**config.mk**
```make
export PLATFORM = ihp-sg13g2
export DESIGN_NAME = sram_burst_reader
export DESIGN_NICKNAME = d
export VERILOG_FILES = /design/src/rtl/sram_burst_reader.sv
export SDC_FILE = /design/constraint.sdc
export NUM_CORES = 1
export LEC_CHECK = 0
export ABC_CLOCK_PERIOD_IN_PS = 2000
export BUFFER_PORTS_ARGS = -buffer_cell sg13g2_buf_2
export CAP_MARGIN = 20
export CORE_AREA = 17 17 148 151
export CTS_CLUSTER_DIAMETER = 60
export DETAILED_ROUTE_END_ITERATION = 10
export DIE_AREA = 0 0 165 168
export MAX_ROUTING_LAYER = Metal4
export PLACE_DENSITY_LB_ADDON = 0.1
export RECOVER_POWER = 50
export SLEW_MARGIN = 15
export SYNTH_ARGS = -nofsm -noshare
export SYNTH_HDL_FRONTEND = slang
export SYNTH_SLANG_ARGS = --single-unit
```
**constraint.sdc**
```tcl
create_clock -name sram_clock -period 2 [get_ports sram_clock]
set_input_delay 0.4 -clock sram_clock [delete_from_list [all_inputs] [get_ports sram_clock]]
set_output_delay 0.4 -clock sram_clock [all_outputs]
set_load 0.02 [all_outputs]
```
**src/rtl/sram_burst_reader.sv**
```systemverilog
// sram_burst_reader: reads a burst of consecutive SRAM words and streams them out in address order.
// Latency: start sampled at edge 0, first sram_select in the following cycle, first data_valid after edge 2.
// Backpressure: reads are issued only while the FIFO has room for them, so data is never dropped while data_ack is low.
//
// Ports:
//   sram_clock, reset_n                 clock shared with the SRAM; asynchronous active-low reset
//   start, start_address, length        command strobe, first word address, word count (0 is legal)
//   busy, done                          burst in progress; one-cycle completion pulse
//   sram_address, sram_read_not_write,  registered read port towards the SRAM (read_not_write is
//   sram_select, sram_data_out          tied high); sram_data_out is valid the cycle after select
//   data_valid, data, data_ack          output stream; data is the FIFO head
//   checksum                            XOR of the words acked in the current burst (optional)
//
// Optional feature: define SRAM_BURST_READER_CHECKSUM_EN to add the checksum output.

// sram_burst_reader_fifo: small FIFO for the read data.
// Latency: a pushed word is visible at head the cycle after the push.
// Backpressure: none internally; the caller keeps push away from a full FIFO unless it also pops.
module sram_burst_reader_fifo #(
  parameter int width = 8,
  parameter int depth = 4
) (
  input  logic                     clock,
  input  logic                     reset_n,
  input  logic                     push,
  input  logic [width-1:0]         push_data,
  input  logic                     pop,
  output logic [width-1:0]         head,
  output logic                     not_empty,
  output logic [$clog2(depth):0]   count
);
  localparam int PW = $clog2(depth);

  logic [width-1:0] storage [depth];
  logic [PW-1:0]    write_pointer;
  logic [PW-1:0]    read_pointer;
  logic             do_pop;

  // A pop on an empty FIFO is a no-op.
  assign do_pop    = pop && not_empty;
  assign not_empty = (count != '0);
  assign head      = storage[read_pointer];

  always_ff @(posedge clock or negedge reset_n) begin
    if (!reset_n) begin
      write_pointer <= '0;
      read_pointer  <= '0;
      count         <= '0;
    end else begin
      if (push)   write_pointer <= write_pointer + 1'b1;
      if (do_pop) read_pointer  <= read_pointer + 1'b1;
      count <= count + (PW+1)'(push) - (PW+1)'(do_pop);
    end
  end

  // Storage needs no reset; count gates visibility of stale entries.
  always_ff @(posedge clock) begin
    if (push) storage[write_pointer] <= push_data;
  end

  overflow_check: assert property (@(posedge clock) disable iff (!reset_n)
    !(push && !do_pop && (count == (PW+1)'(depth))));

endmodule

module sram_burst_reader #(
  parameter int address_width = 16,
  parameter int data_width    = 8,
  parameter int fifo_depth    = 4
) (
  input  logic                     sram_clock,
  input  logic                     reset_n,
  input  logic                     start,
  input  logic [address_width-1:0] start_address,
  input  logic [address_width:0]   length,
  output logic                     busy,
  output logic                     done,
  output logic [address_width-1:0] sram_address,
  output logic                     sram_read_not_write,
  output logic                     sram_select,
  input  logic [data_width-1:0]    sram_data_out,
  output logic                     data_valid,
  output logic [data_width-1:0]    data,
  input  logic                     data_ack
`ifdef SRAM_BURST_READER_CHECKSUM_EN
  ,
  output logic [data_width-1:0]    checksum
`endif
);
  localparam int CW = $clog2(fifo_depth) + 1;
  // Wide enough for fifo_count + pending without overflow.
  localparam int UW = CW + 2;

  typedef enum logic [1:0] {
    IDLE   = 2'd0,
    RUN    = 2'd1,
    FINISH = 2'd2
  } state_t;

  state_t                   state;
  logic [address_width-1:0] address;    // next address to issue
  logic [address_width:0]   remaining;  // words not yet issued
  logic [1:0]               pending;    // issued but not yet written into the FIFO
  logic                     capture;    // SRAM output holds a requested word this cycle
  logic [CW-1:0]            fifo_count;
  logic                     pop;
  logic [UW-1:0]            credit_used;
  logic                     run_issue;
  logic                     start_issue;
  logic                     issue_now;
  logic                     drained;

  assign sram_read_not_write = 1'b1;
  assign pop = data_valid && data_ack;

  // Slots already claimed once this cycle's ack is taken into account.
  assign credit_used = UW'(fifo_count) + UW'(pending) - UW'(pop);
  assign run_issue   = (state == RUN) && (remaining != '0) && (credit_used < UW'(fifo_depth));
  // The first read goes out on the start edge itself, so the FIFO
  // sees data two edges after start. The FIFO is empty in IDLE.
  assign start_issue = (state == IDLE) && start && (length != '0);
  assign issue_now   = start_issue || run_issue;
  // With pending==0 no FIFO write can happen this cycle, so an ack
  // of the last entry leaves the FIFO empty.
  assign drained     = (remaining == '0) && (pending == 2'd0) && (fifo_count == CW'(pop));

  always_ff @(posedge sram_clock or negedge reset_n) begin
    if (!reset_n) begin
      state        <= IDLE;
      busy         <= 1'b0;
      done         <= 1'b0;
      sram_select  <= 1'b0;
      sram_address <= '0;
      address      <= '0;
      remaining    <= '0;
      pending      <= 2'd0;
      capture      <= 1'b0;
    end else begin
      done        <= 1'b0;
      sram_select <= issue_now;
      capture     <= sram_select;
      pending     <= pending + 2'(issue_now) - 2'(capture);
      if (issue_now) sram_address <= (state == IDLE) ? start_address : address;

      unique case (state)
        IDLE: begin
          if (start) begin
            address   <= start_address + address_width'(start_issue);
            remaining <= length - (address_width+1)'(start_issue);
            if (length == '0) begin
              state <= FINISH;
              done  <= 1'b1;
            end else begin
              state <= RUN;
              busy  <= 1'b1;
            end
          end
        end
        RUN: begin
          if (run_issue) begin
            address   <= address + 1'b1;
            remaining <= remaining - 1'b1;
          end
          if (drained) begin
            state <= FINISH;
            done  <= 1'b1;
            busy  <= 1'b0;
          end
        end
        FINISH: begin
          // start here is deliberately dropped; a new command is taken from IDLE.
          state <= IDLE;
        end
        default: begin
          state <= IDLE;
          busy  <= 1'b0;
        end
      endcase
    end
  end

  sram_burst_reader_fifo #(
    .width (data_width),
    .depth (fifo_depth)
  ) output_fifo (
    .clock     (sram_clock),
    .reset_n   (reset_n),
    .push      (capture),
    .push_data (sram_data_out),
    .pop       (pop),
    .head      (data),
    .not_empty (data_valid),
    .count     (fifo_count)
  );

`ifdef SRAM_BURST_READER_CHECKSUM_EN
  // Cleared by an accepted start; no data is valid outside a burst, so
  // the value holds from done until the next accepted start.
  always_ff @(posedge sram_clock or negedge reset_n) begin
    if (!reset_n) begin
      checksum <= '0;
    end else if ((state == IDLE) && start) begin
      checksum <= '0;
    end else if (pop) begin
      checksum <= checksum ^ data;
    end
  end
`endif

endmodule

```
==> out/metrics.cfg, run 1 <==
[status]
status = finished, violations left
violations = max-fanout violations

[setup_path]
crit_start = address[0]
cp.required_ps = 2210
crit_slowest_cell = dfrbpq_1
worstSetupPathType = reg2reg
worst-path-max-fanout = 8
reg2reg_depth = 7
cp_top_family = simple AND/OR/NAND/NOR gates
critical_path_cell_count = 7
r2r_setup_slack_ps = 320
crit_arrival_ps = 1890
crit_path_end = address[15]
path_buf_inv = 0
crit_chain = nand4_1 -> nor3_2 -> and4_2 -> nand3_1 -> o21ai_1 -> nand3b_1 -> a22oi_1
max_stage_delay_ps = 270
worstReg2RegStart = address[0]
crit_path_end_kind = flip-flop
startpoint_type = flip-flop
r2r_end = address[15]

[cts]
path_clk_slew_ps = 40
post-cts-setup-buffer-count = 0
cts-htree-levels = 4
clock-root-buffer = buf_4
cts.repair.resized = 0
cts_hold_buf = 0
clk_latency_ps = 340
numCtsBuffers = 17
cts_tree = built
clockBufferDepth = 2
clock_sinks = 96

[sta]
fmax_mhz = 594
drv_slew = 0
tightest_slew_ps = 537
rsz0062_at_grt = false
hold_viol_final = 0
finalSetupViolCount = 0
finalSetupTns_ps = 0
timing.clock.skew_ps = 8.46
setup_slack_ps = 317
finalCriticalPeriod_ps = 1680
drv_fanout = 1
max_slew_margin_pct = 78.6
min_period_over_period_pct = 84.2

[yosys]
yosys.cell_types.count = 36
netlist_area_mm2 = 0.00989
seq_area_frac_synth_pct = 47.6
yosysWarnings = 1
synth_area_per_cell_um2 = 17.0
synth_seq_cells = 96
ys.flop_type = dfrbpq_1
syn_inst = 583

[cells_and_area]
antenna_cells = 0
final_cell_count_no_fill = 720
fin_area_mm2 = 0.0112
layout.nets = 767
drive_gt1_share_pct = 12.5
syn_to_final_growth_pct = 13.2

[pwr]
p_leak_nw = 412
max-vdd-ir-drop_mv = 8.68
powerDensity_mw_per_mm2 = 718

[die]
dieHeight_um = 168
io_pins = 74
start_util_pct = 58.9
tapCellCount = 0
die_x_um = 165
rows = 34
core_area_mm2 = 0.0168
dieArea_mm2 = 0.0277

[global_routing]
grt_pass1_vias = 4823
grt_antenna_before_repair = 0
grt.overflow.total = 0
grt_pass1_wl_um = 30300
track_usage_pct = 12.8
grt_max_degree = 17

[routing]
drt-pass1-iter-count = 4
via_count = 4638
wl_per_cell_um = 25.7
wl_um = 18500
wl_metal2_um = 9750
drc = 0
route.metal4.wl_um = 679
detail-route-antenna-nets = 0
drt_iter0_markers = 222
route.metal3.wl_um = 8080
vias_per_cell = 6.44

[placement]
place.gp.congestion = 0.616
post-place-ws_ps = 177
port_buffers = 72
placed_area_mm2 = 0.0108
hpwlAfterDp_um = 14600
post-place-cells = 703

[min_path]
min_path_type = reg2reg

[run]
maxCapViolations = 0

==> metal layers <==
metal	share of wire, %	track usage (%)
Metal5	0	-
Metal4	3.7	0.0642
Metal3	44	14.6
Metal2	53	23.4
==> power by group <==
| group | switching (mW) | internal, mW | total (mW) |
|---|---|---|---|
| Combinational | 1.37 | 1.29 | 2.67 |
| Clock | 0.477 | 0.604 | 1.08 |
| Sequential | 0.399 | 3.89 | 4.29 |
| Total | 2.25 | 5.79 | 8.04 |
==> per-stage QoR <==
step	power (mW)	hold WS (ps)	util [%]
2_1_floorplan	6.19	251	-
3_3_place_gp	6.92	217	64.6
3_5_place_dp	7.01	212	64.6
4_1_cts	8.11	223	66.9
5_1_grt	8.47	227	66.7
6_report	8.04	221	66.7
==> area by class of cell <==
cell class              count  area [µm²]
clock buffers              17         392
fillers                   827        5580
inverters                  21         114
multi-input cells         424        4680
flip-flops and latches     96        4700
tie cells                  33         240
repair buffers            129        1070
==> cells in the final DEF (no fill, tap or decap), types with 6 or more instances in the layout <==
cell type  instances
nor2_1            38
xor2_1            13
and2_1            12
or2_1              8
a21o_1             6
nand3_1           13
dfrbpq_1          96
tiehi             33
xnor2_1           18
o21ai_1           68
nor3_1            23
nand2b_1          12
nand2_1           57
buf_2             60
buf_1             67
mux2_1            41
nor4_1             6
buf_8             17
a21oi_1           42
a22oi_1           16
nand4_1           12
inv_1             21
mux4_1             8
==> flip-flops by register name, indices dropped and copies added, names as in the netlist <==
| name | flops |
|---|---|
| output_fifo.count | 3 |
| address | 16 |
| output_fifo.read_pointer | 2 |
| remaining | 17 |
| sram_address | 16 |
| capture | 1 |
| state | 2 |
| sram_select | 1 |
| output_fifo.storage | 32 |
| output_fifo.write_pointer | 2 |
| busy | 1 |
| done | 1 |
| pending | 2 |
==> logic make-up after synthesis <==
kind of cell / Yosys count / share of synthesized area, %
simple gates: 206 / 18.5
compound gates: 136 / 13.2
flops: 96 / 47.6
buf+inv: 62 / 5.06
mux: 51 / 11.0
xor+xnor: 31 / 4.55
other cells: 1 / 0.0734
==> worst reg2reg max path, stage delays in order (launching register included) <==
cell      delay, ps
dfrbpq_1        270
nand4_1         250
nor3_2          240
and4_2          270
nand3_1         190
o21ai_1         140
nand3b_1        110
a22oi_1          90
==> cells in the mapped netlist, types with 6 or more instances <==
cell      instances  area [µm²]
dfrbpq_1         96        4700
o21ai_1          68         617
nand2_1          57         414
a21oi_1          42         381
mux2_1           41         744
nor2_1           38         276
buf_1            30         218
nor3_1           23         209
inv_1            21         114
xnor2_1          18         261
a22oi_1          16         174
nand3_1          13         118
xor2_1           13         189
and2_1           12         109
nand2b_1         12         109
nand4_1          12         131
mux4_1            8         305
or2_1             8        72.6
a21o_1            6        76.2
buf_4             6        87.1
nor4_1            6        65.3
==> worst min path at each step <==
stage | startpoint | end | slack [ps] | cells past startpoint
global route | length[16] | remaining[16] | 230 | 3
detailed placement | sram_select | capture | 210 | 0
floorplan | sram_select | capture | 250 | 0
finish | sram_select | capture | 220 | 0
global placement | sram_select | capture | 220 | 0
CTS | sram_select | capture | 220 | 0
No activity file was read; power rests on OpenSTA's default activity.
==> inputs of run 2 (changes only) <==
--- a/config.mk
+++ b/config.mk
@@ -5,13 +5,13 @@
 export SDC_FILE = /design/constraint.sdc
 export NUM_CORES = 1
 export LEC_CHECK = 0
-export ABC_CLOCK_PERIOD_IN_PS = 2000
+export ABC_CLOCK_PERIOD_IN_PS = 1450
 export BUFFER_PORTS_ARGS = -buffer_cell sg13g2_buf_2
 export CAP_MARGIN = 20
-export CORE_AREA = 17 17 148 151
+export CORE_AREA = 17 17 155 158
 export CTS_CLUSTER_DIAMETER = 60
 export DETAILED_ROUTE_END_ITERATION = 10
-export DIE_AREA = 0 0 165 168
+export DIE_AREA = 0 0 172 175
 export MAX_ROUTING_LAYER = Metal4
 export PLACE_DENSITY_LB_ADDON = 0.1
 export RECOVER_POWER = 50
==> constraint.sdc (replaced) <==
create_clock -name sram_clock -period 1.45 [get_ports sram_clock]
set_input_delay 0.29 -clock sram_clock [delete_from_list [all_inputs] [get_ports sram_clock]]
set_output_delay 0.29 -clock sram_clock [all_outputs]
set_load 0.02 [all_outputs]
==> out/metrics.cfg, run 2 (synthesis gave the netlist of run 1 again) <==
[status]
violations = max-fanout violations
status = finished, violations left

[placement]
post-place-cells = 765  ; +8.8%
port_buffers = 72  ; unchanged
hpwlAfterDp_um = 15600  ; +6.8%
place.gp.congestion = 0.612  ; -0.71%
post-place-ws_ps = -70.1  ; -247 ps

[routing]
drt_iter0_markers = 332  ; +50%
detail-route-antenna-nets = 0  ; unchanged
drc = 0  ; unchanged
wl_per_cell_um = 24.6  ; -4.2%
vias_per_cell = 6.12  ; -5.0%
wl_metal2_um = 10400  ; +7.0%
wl_um = 19600  ; +5.6%
via_count = 4857  ; +4.7%
drt-pass1-iter-count = 4  ; unchanged
route.metal4.wl_um = 589  ; -13%
route.metal3.wl_um = 8520  ; +5.5%

[global_routing]
grt_max_degree = 17  ; unchanged
track_usage_pct = 12.2  ; -0.62 points
grt_pass1_wl_um = 31100  ; +2.8%
grt_pass1_vias = 4954  ; +2.7%
grt.overflow.total = 0  ; unchanged
grt_antenna_before_repair = 0  ; unchanged

[cts]
clockBufferDepth = 2  ; unchanged
cts_tree = built
clock_sinks = 96  ; unchanged
cts-htree-levels = 4  ; unchanged
cts_hold_buf = 0  ; unchanged
path_clk_slew_ps = 40  ; about the same
numCtsBuffers = 17  ; unchanged
clock-root-buffer = buf_4
clk_latency_ps = 340  ; about the same

[cells_and_area]
reg.largest.list = output_fifo.storage: 32 flops, remaining: 17 flops
top_register = output_fifo.storage
largest_reg_flops = 32  ; unchanged
layout.nets = 841  ; +9.6%
final_common_cell = buf_1
final_cell_mix = buf_1 (106), dfrbpq_1 (92), buf_2 (80), o21ai_1 (68), nand2_1 (57)
antenna_cells = 0  ; unchanged
drive_gt1_share_pct = 17.5  ; +5.0 points
syn_to_final_growth_pct = 21.5
final_cell_count_no_fill = 794  ; +10%

[pwr]
max-vdd-ir-drop_mv = 18.2  ; +110%
p_int_mw = 8.46  ; +46%
p_switching_mw = 3.20  ; +43%
pwr-share-comb_pct = 36.9  ; +3.7 points
p_leak_nw = 489  ; +19%
clkPwrFrac_pct = 12.6  ; -0.8 points
powerDensity_mw_per_mm2 = 970  ; +35%
swShare_pct = 27.5  ; -0.49 points
seqPwrFrac_pct = 50.5  ; -2.9 points
total_power_mw = 11.7  ; +45%

[die]
core_area_mm2 = 0.0187  ; +11%
start_util_pct = 52.9  ; -6.0 points
dieArea_mm2 = 0.0301  ; +8.6%
io_pins = 74  ; unchanged
dieHeight_um = 175  ; +4.2%
tapCellCount = 0  ; unchanged
die_x_um = 172  ; +4.2%
rows = 36  ; +5.9%

[sta]
min_period_over_period_pct = 97.7  ; +14 points
tightest_slew_ps = 289  ; -248 ps
timing.clock.skew_ps = 5.25  ; -3.22 ps
drv_fanout = 1  ; unchanged
whs_ps = 144  ; -76.1 ps
setup_slack_ps = 33.5  ; -283 ps
drv_slew = 0  ; unchanged
rsz0062_at_grt = true
max_slew_margin_pct = 88.5  ; +9.9 points
hold_viol_final = 0  ; unchanged
finalSetupViolCount = 0  ; unchanged
finalCriticalPeriod_ps = 1420  ; -267 ps
fmax_mhz = 706  ; +19%

[min_path]
min_path_type = in2reg

[setup_path]
cp.required_ps = 1670  ; -540 ps
crit_path_end_kind = flip-flop
crit_arrival_ps = 1640  ; -250 ps
crit_slowest_cell = dfrbpq_2
worstSetupPathType = reg2reg
crit_chain = nor2b_2 -> a221oi_1 -> a221oi_1 -> buf_1 -> o21ai_1 -> buf_4 -> buf_8 -> buf_2 -> nand2_1 -> a21o_1
max_stage_delay_ps = 200  ; -70 ps
worst-path-max-fanout = 6  ; -2
startpoint_type = flip-flop
path_buf_inv = 4  ; +4
crit_top_cell = a221oi_1
cp_top_family = compound AO/OA/AOI/OAI gates

[run]
maxCapViolations = 0  ; unchanged

==> run 2: metrics by stage <==
step                      util [%]  cell area [µm²]  setup TNS [ps]
after floorplan                  -            10100               0
after global placement        60.9            11400           -95.1
after detailed placement      60.9            11400            -818
after CTS                     63.1            11800               0
after global routing          64.3            12000           -97.5
final                         64.3            12000               0
==> run 2: worst paths after layout <==
path                       cells past startpoint                to        start  slack (ps)
min reg2reg                                    0           capture  sram_select         220
max                                           10     remaining[13]   pending[0]          30
min in group asynchronous                      1          state[0]      reset_n         340
min                                            3     remaining[16]   length[16]         140
max in group asynchronous                      3  sram_address[15]      reset_n         620
max reg2reg                                   10     remaining[13]   pending[0]          30
==> run 2: final cells by class <==
cell class	instances	area, µm²
fillers	949	6660
multi-input cells	424	4740
flip-flops and latches	96	4710
repair buffers	203	1820
clock buffers	17	392
tie cells	33	240
inverters	21	114
==> run 2: layer usage <==
layer | up-vias | share of wire [%] | GRT usage, %
Metal5 | - | 0 | -
Metal4 | 0 | 3.0 | 0.0732
Metal3 | 104 | 44 | 14.1
Metal2 | 2228 | 53 | 21.9
Metal1 | 2525 | - | -
==> run 2: timing repair <==
action	in CTS	in global routing
gates resized for setup	0	29
setup buffers	1	11
hold endpoints to repair	0	0
setup endpoints to repair	1	50
pin swaps	1	18
==> run 2: power groups by stage <==
| stage | Sequential (mW) | Clock (mW) | Combinational (mW) |
|---|---|---|---|
| 2_1_floorplan | 5.88 | 0 | 2.66 |
| 3_3_place_gp | 5.86 | 0 | 3.93 |
| 3_5_place_dp | 5.91 | 0 | 4.01 |
| 4_1_cts | 5.87 | 1.50 | 4.04 |
| 5_1_grt | 5.99 | 1.59 | 4.70 |
| 6_report | 5.89 | 1.47 | 4.30 |
==> run 2: worst min-delay path, cell delays in order <==
cell and delay, ps:
buf_2 60, nand2_1 40, o21ai_1 50
==> inputs of run 3 (changes only) <==
--- a/config.mk
+++ b/config.mk
@@ -5,13 +5,14 @@
 export SDC_FILE = /design/constraint.sdc
 export NUM_CORES = 1
 export LEC_CHECK = 0
+export ABC_AREA = 1
 export ABC_CLOCK_PERIOD_IN_PS = 1450
 export BUFFER_PORTS_ARGS = -buffer_cell sg13g2_buf_2
 export CAP_MARGIN = 20
-export CORE_AREA = 17 17 155 158
+export CORE_AREA = 17 17 182 136
 export CTS_CLUSTER_DIAMETER = 60
 export DETAILED_ROUTE_END_ITERATION = 10
-export DIE_AREA = 0 0 172 175
+export DIE_AREA = 0 0 199 153
 export MAX_ROUTING_LAYER = Metal4
 export PLACE_DENSITY_LB_ADDON = 0.1
 export RECOVER_POWER = 50
==> out/metrics.cfg, run 3 <==
[cells_and_area]
final_common_cell = buf_1
utilization_pct = 76.4  ; +12 points
drive_gt1_share_pct = 19.3  ; +1.8 points
layout.nets = 1124  ; +34%
top_register = output_fifo.storage
reg.largest.list = output_fifo.storage: 32 flops, remaining: 17 flops
syn_to_final_growth_pct = 44.3
largest_reg_flops = 32  ; unchanged
antenna_cells = 0  ; unchanged
final_cell_count_no_fill = 1092  ; +38%
final_cell_mix = buf_1 (244), nand2_1 (136), dfrbpq_1 (93), inv_1 (92), o21ai_1 (86)

[cts]
clock-root-buffer = buf_8
clk_latency_ps = 300  ; -40 ps
clockBufferDepth = 2  ; unchanged
path_clk_slew_ps = 30  ; about the same
cts-htree-levels = 4  ; unchanged
clock_sinks = 96  ; unchanged
numCtsBuffers = 17  ; unchanged
cts_tree = built

[routing]
via_count = 6117  ; +26%
drt_iter0_markers = 335  ; +0.90%
detail-route-antenna-nets = 0  ; unchanged
vias_per_cell = 5.60  ; -8.4%
wl_per_cell_um = 22.7  ; -7.7%
wl_um = 24800  ; +27%
drc = 0  ; unchanged
drt-pass1-iter-count = 5  ; +1

[global_routing]
grt_pass1_wl_um = 40000  ; +29%
metal4_usage_pct = 0.503  ; +0.43 points
grt_max_degree = 17  ; unchanged
grt.overflow.total = 0  ; unchanged
grt_antenna_before_repair = 0  ; unchanged
use_metal3_pct = 18.0  ; +3.9 points
grt_pass1_vias = 6279  ; +27%
track_usage_pct = 15.3  ; +3.1 points
metal2_usage_pct = 26.5  ; +4.6 points
busiest_layer = Metal2

[die]
start_util_pct = 53.0  ; about the same
dieArea_mm2 = 0.0304  ; +1.2%
core_area_mm2 = 0.0187  ; about the same
tapCellCount = 0  ; unchanged
die_x_um = 199  ; +16%
dieHeight_um = 153  ; -13%
rows = 30  ; -17%
io_pins = 74  ; unchanged

[yosys]
syn_inst = 724  ; +24%
synth_seq_cells = 96  ; unchanged
synth_commonest_cells = nand2_1 (152), dfrbpq_1 (96), inv_1 (92), o21ai_1 (86), a21oi_1 (73)
seq_area_frac_synth_pct = 47.6  ; about the same
yosysWarnings = 1  ; unchanged
yosys.area.top_type_share_pct = 47.6  ; about the same
netlist_top_cells_area = dfrbpq_1 (48%), nand2_1 (11%), o21ai_1 (7.9%)
netlist_area_mm2 = 0.00989  ; about the same
yosysTopAreaCell = dfrbpq_1
ys.flop_type = dfrbpq_1
yosys.cell_types.count = 28  ; -22%
synth_area_per_cell_um2 = 13.7  ; -20%
yosys.cell_count.top_type = nand2_1

[setup_path]
startpoint_type = flip-flop
r2r_setup_slack_ps = -690  ; -720 ps
crit_path_end_kind = flip-flop
cp.required_ps = 1610  ; -60 ps
worstSetupPathType = reg2reg
worst-path-max-fanout = 7  ; +1
crit_arrival_ps = 2300  ; +660 ps

[pwr]
p_leak_nw = 393  ; -20%
max-vdd-ir-drop_mv = 34.3  ; +88%
powerDensity_mw_per_mm2 = 1120  ; +15%

[sta]
finalSetupViolCount = 56  ; +56
timing.clock.skew_ps = 11.6  ; +6.31 ps
finalCriticalPeriod_ps = 2140  ; +721 ps
rsz0062_at_grt = true
fmax_mhz = 468  ; -34%
min_period_over_period_pct = 147  ; +50 points
drv_slew = 0  ; unchanged
max_slew_margin_pct = 86.7  ; -1.8 points
tightest_slew_ps = 334  ; +44.6 ps
hold_viol_final = 0  ; unchanged
setup_slack_ps = -688  ; -721 ps
drv_fanout = 1  ; unchanged

[placement]
port_buffers = 72  ; unchanged
place.gp.congestion = 0.636  ; +4.0%
hpwlAfterDp_um = 17300  ; +11%
post-place-ws_ps = -627  ; -557 ps
post-place-cells = 979  ; +28%

[status]
violations = max-fanout violations, negative setup slack
status = finished, violations left

[run]
maxCapViolations = 0  ; unchanged

[min_path]
min_path_type = reg2reg

-- run 3: changes by cell type after synthesis, moves of 9 or more --
cell	before	now
and2_1	12	2
inv_1	21	92
o21ai_1	68	86
nand2_1	57	152
nor2_1	38	66
nor3_1	23	8
nand3_1	13	43
mux2_1	41	0
xnor2_1	18	9
a21oi_1	42	73
-- run 3: cell type report --
cell class | instances | area (µm²)
Multi-Input combinational cell | 499 | 4600
Sequential cell | 96 | 4710
Fill cell | 805 | 4400
Timing Repair Buffer | 337 | 3310
Tie cell | 33 | 240
Inverter | 95 | 557
Clock buffer | 32 | 858
-- run 3: through the flow --
step / hold WS (ps) / total power [mW] / TNS (ps) / cell area [µm²]
floorplan: 251 / 9.27 / -19740 / 10300
global placement: 200 / 10.8 / -17950 / 12000
detailed placement: 199 / 11.1 / -25920 / 12000
CTS: 200 / 15.4 / -26490 / 14100
global route: 204 / 16.9 / -44820 / 14300
finish: 210 / 16.0 / -35240 / 14300
-- run 3: where the power goes --
group / total [mW] / internal [mW] / switching [mW]
Combinational: 7.37 / 3.63 / 3.74
Sequential: 6.00 / 5.45 / 0.552
Clock: 2.61 / 1.77 / 0.843
-- run 3: routing by layer --
| metal | routed length [µm] | vias to the layer above | part of all wire [%] |
|---|---|---|---|
| Metal1 | - | 3128 | - |
| Metal3 | 11100 | 219 | 45 |
| Metal2 | 12500 | 2770 | 50 |
| Metal5 | 0 | - | 0 |
| Metal4 | 1160 | 0 | 4.7 |
-- run 3: cells by family (layout without fill, tap and decap cells) --
family / Yosys count / in the layout / share of synthesized area (%)
AO/OA/AOI/OAI: 174 / 174 / 16.3
other: 1 / 33 / 0.0734
XOR/XNOR: 15 / 15 / 2.20
AND/OR/NAND/NOR: 310 / 310 / 25.3
flip-flops: 96 / 96 / 47.6
buffers and inverters: 128 / 464 / 8.50
-- run 3: final timing paths --
check | from | end | cells after the start
max reg2reg | remaining[1] | remaining[12] | 19
max | remaining[1] | remaining[12] | 19
min | sram_select | capture | 0
min reg2reg | sram_select | capture | 0
max in group asynchronous | reset_n | state[1] | 3
min in group asynchronous | reset_n | sram_address[8] | 2
-- run 3: critical path, cell delays in order, from the launching register on --
cell and delay (ps):
dfrbpq_2 200, inv_4 30, nand2_2 50, nor2_2 80
nand3_1 90, buf_4 100, nor2_2 60, nand4_1 150
nor2_2 100, nand3_1 170, nor2_2 100, nand3_1 140
nor2_2 130, nand2b_2 90, nand2_2 50, nand2_2 90
buf_8 110, buf_16 80, buf_1 70, o21ai_1 90
-- run 3: timing repair --
item                                   in CTS  in global routing
setup buffers                              94                 10
endpoints found under the hold margin       0                  0
setup endpoints to repair                  56                 64
pin swaps                                  14                 20
resized for setup                          71                 34
gates cloned                                0                  0
hold buffers                                0                  0
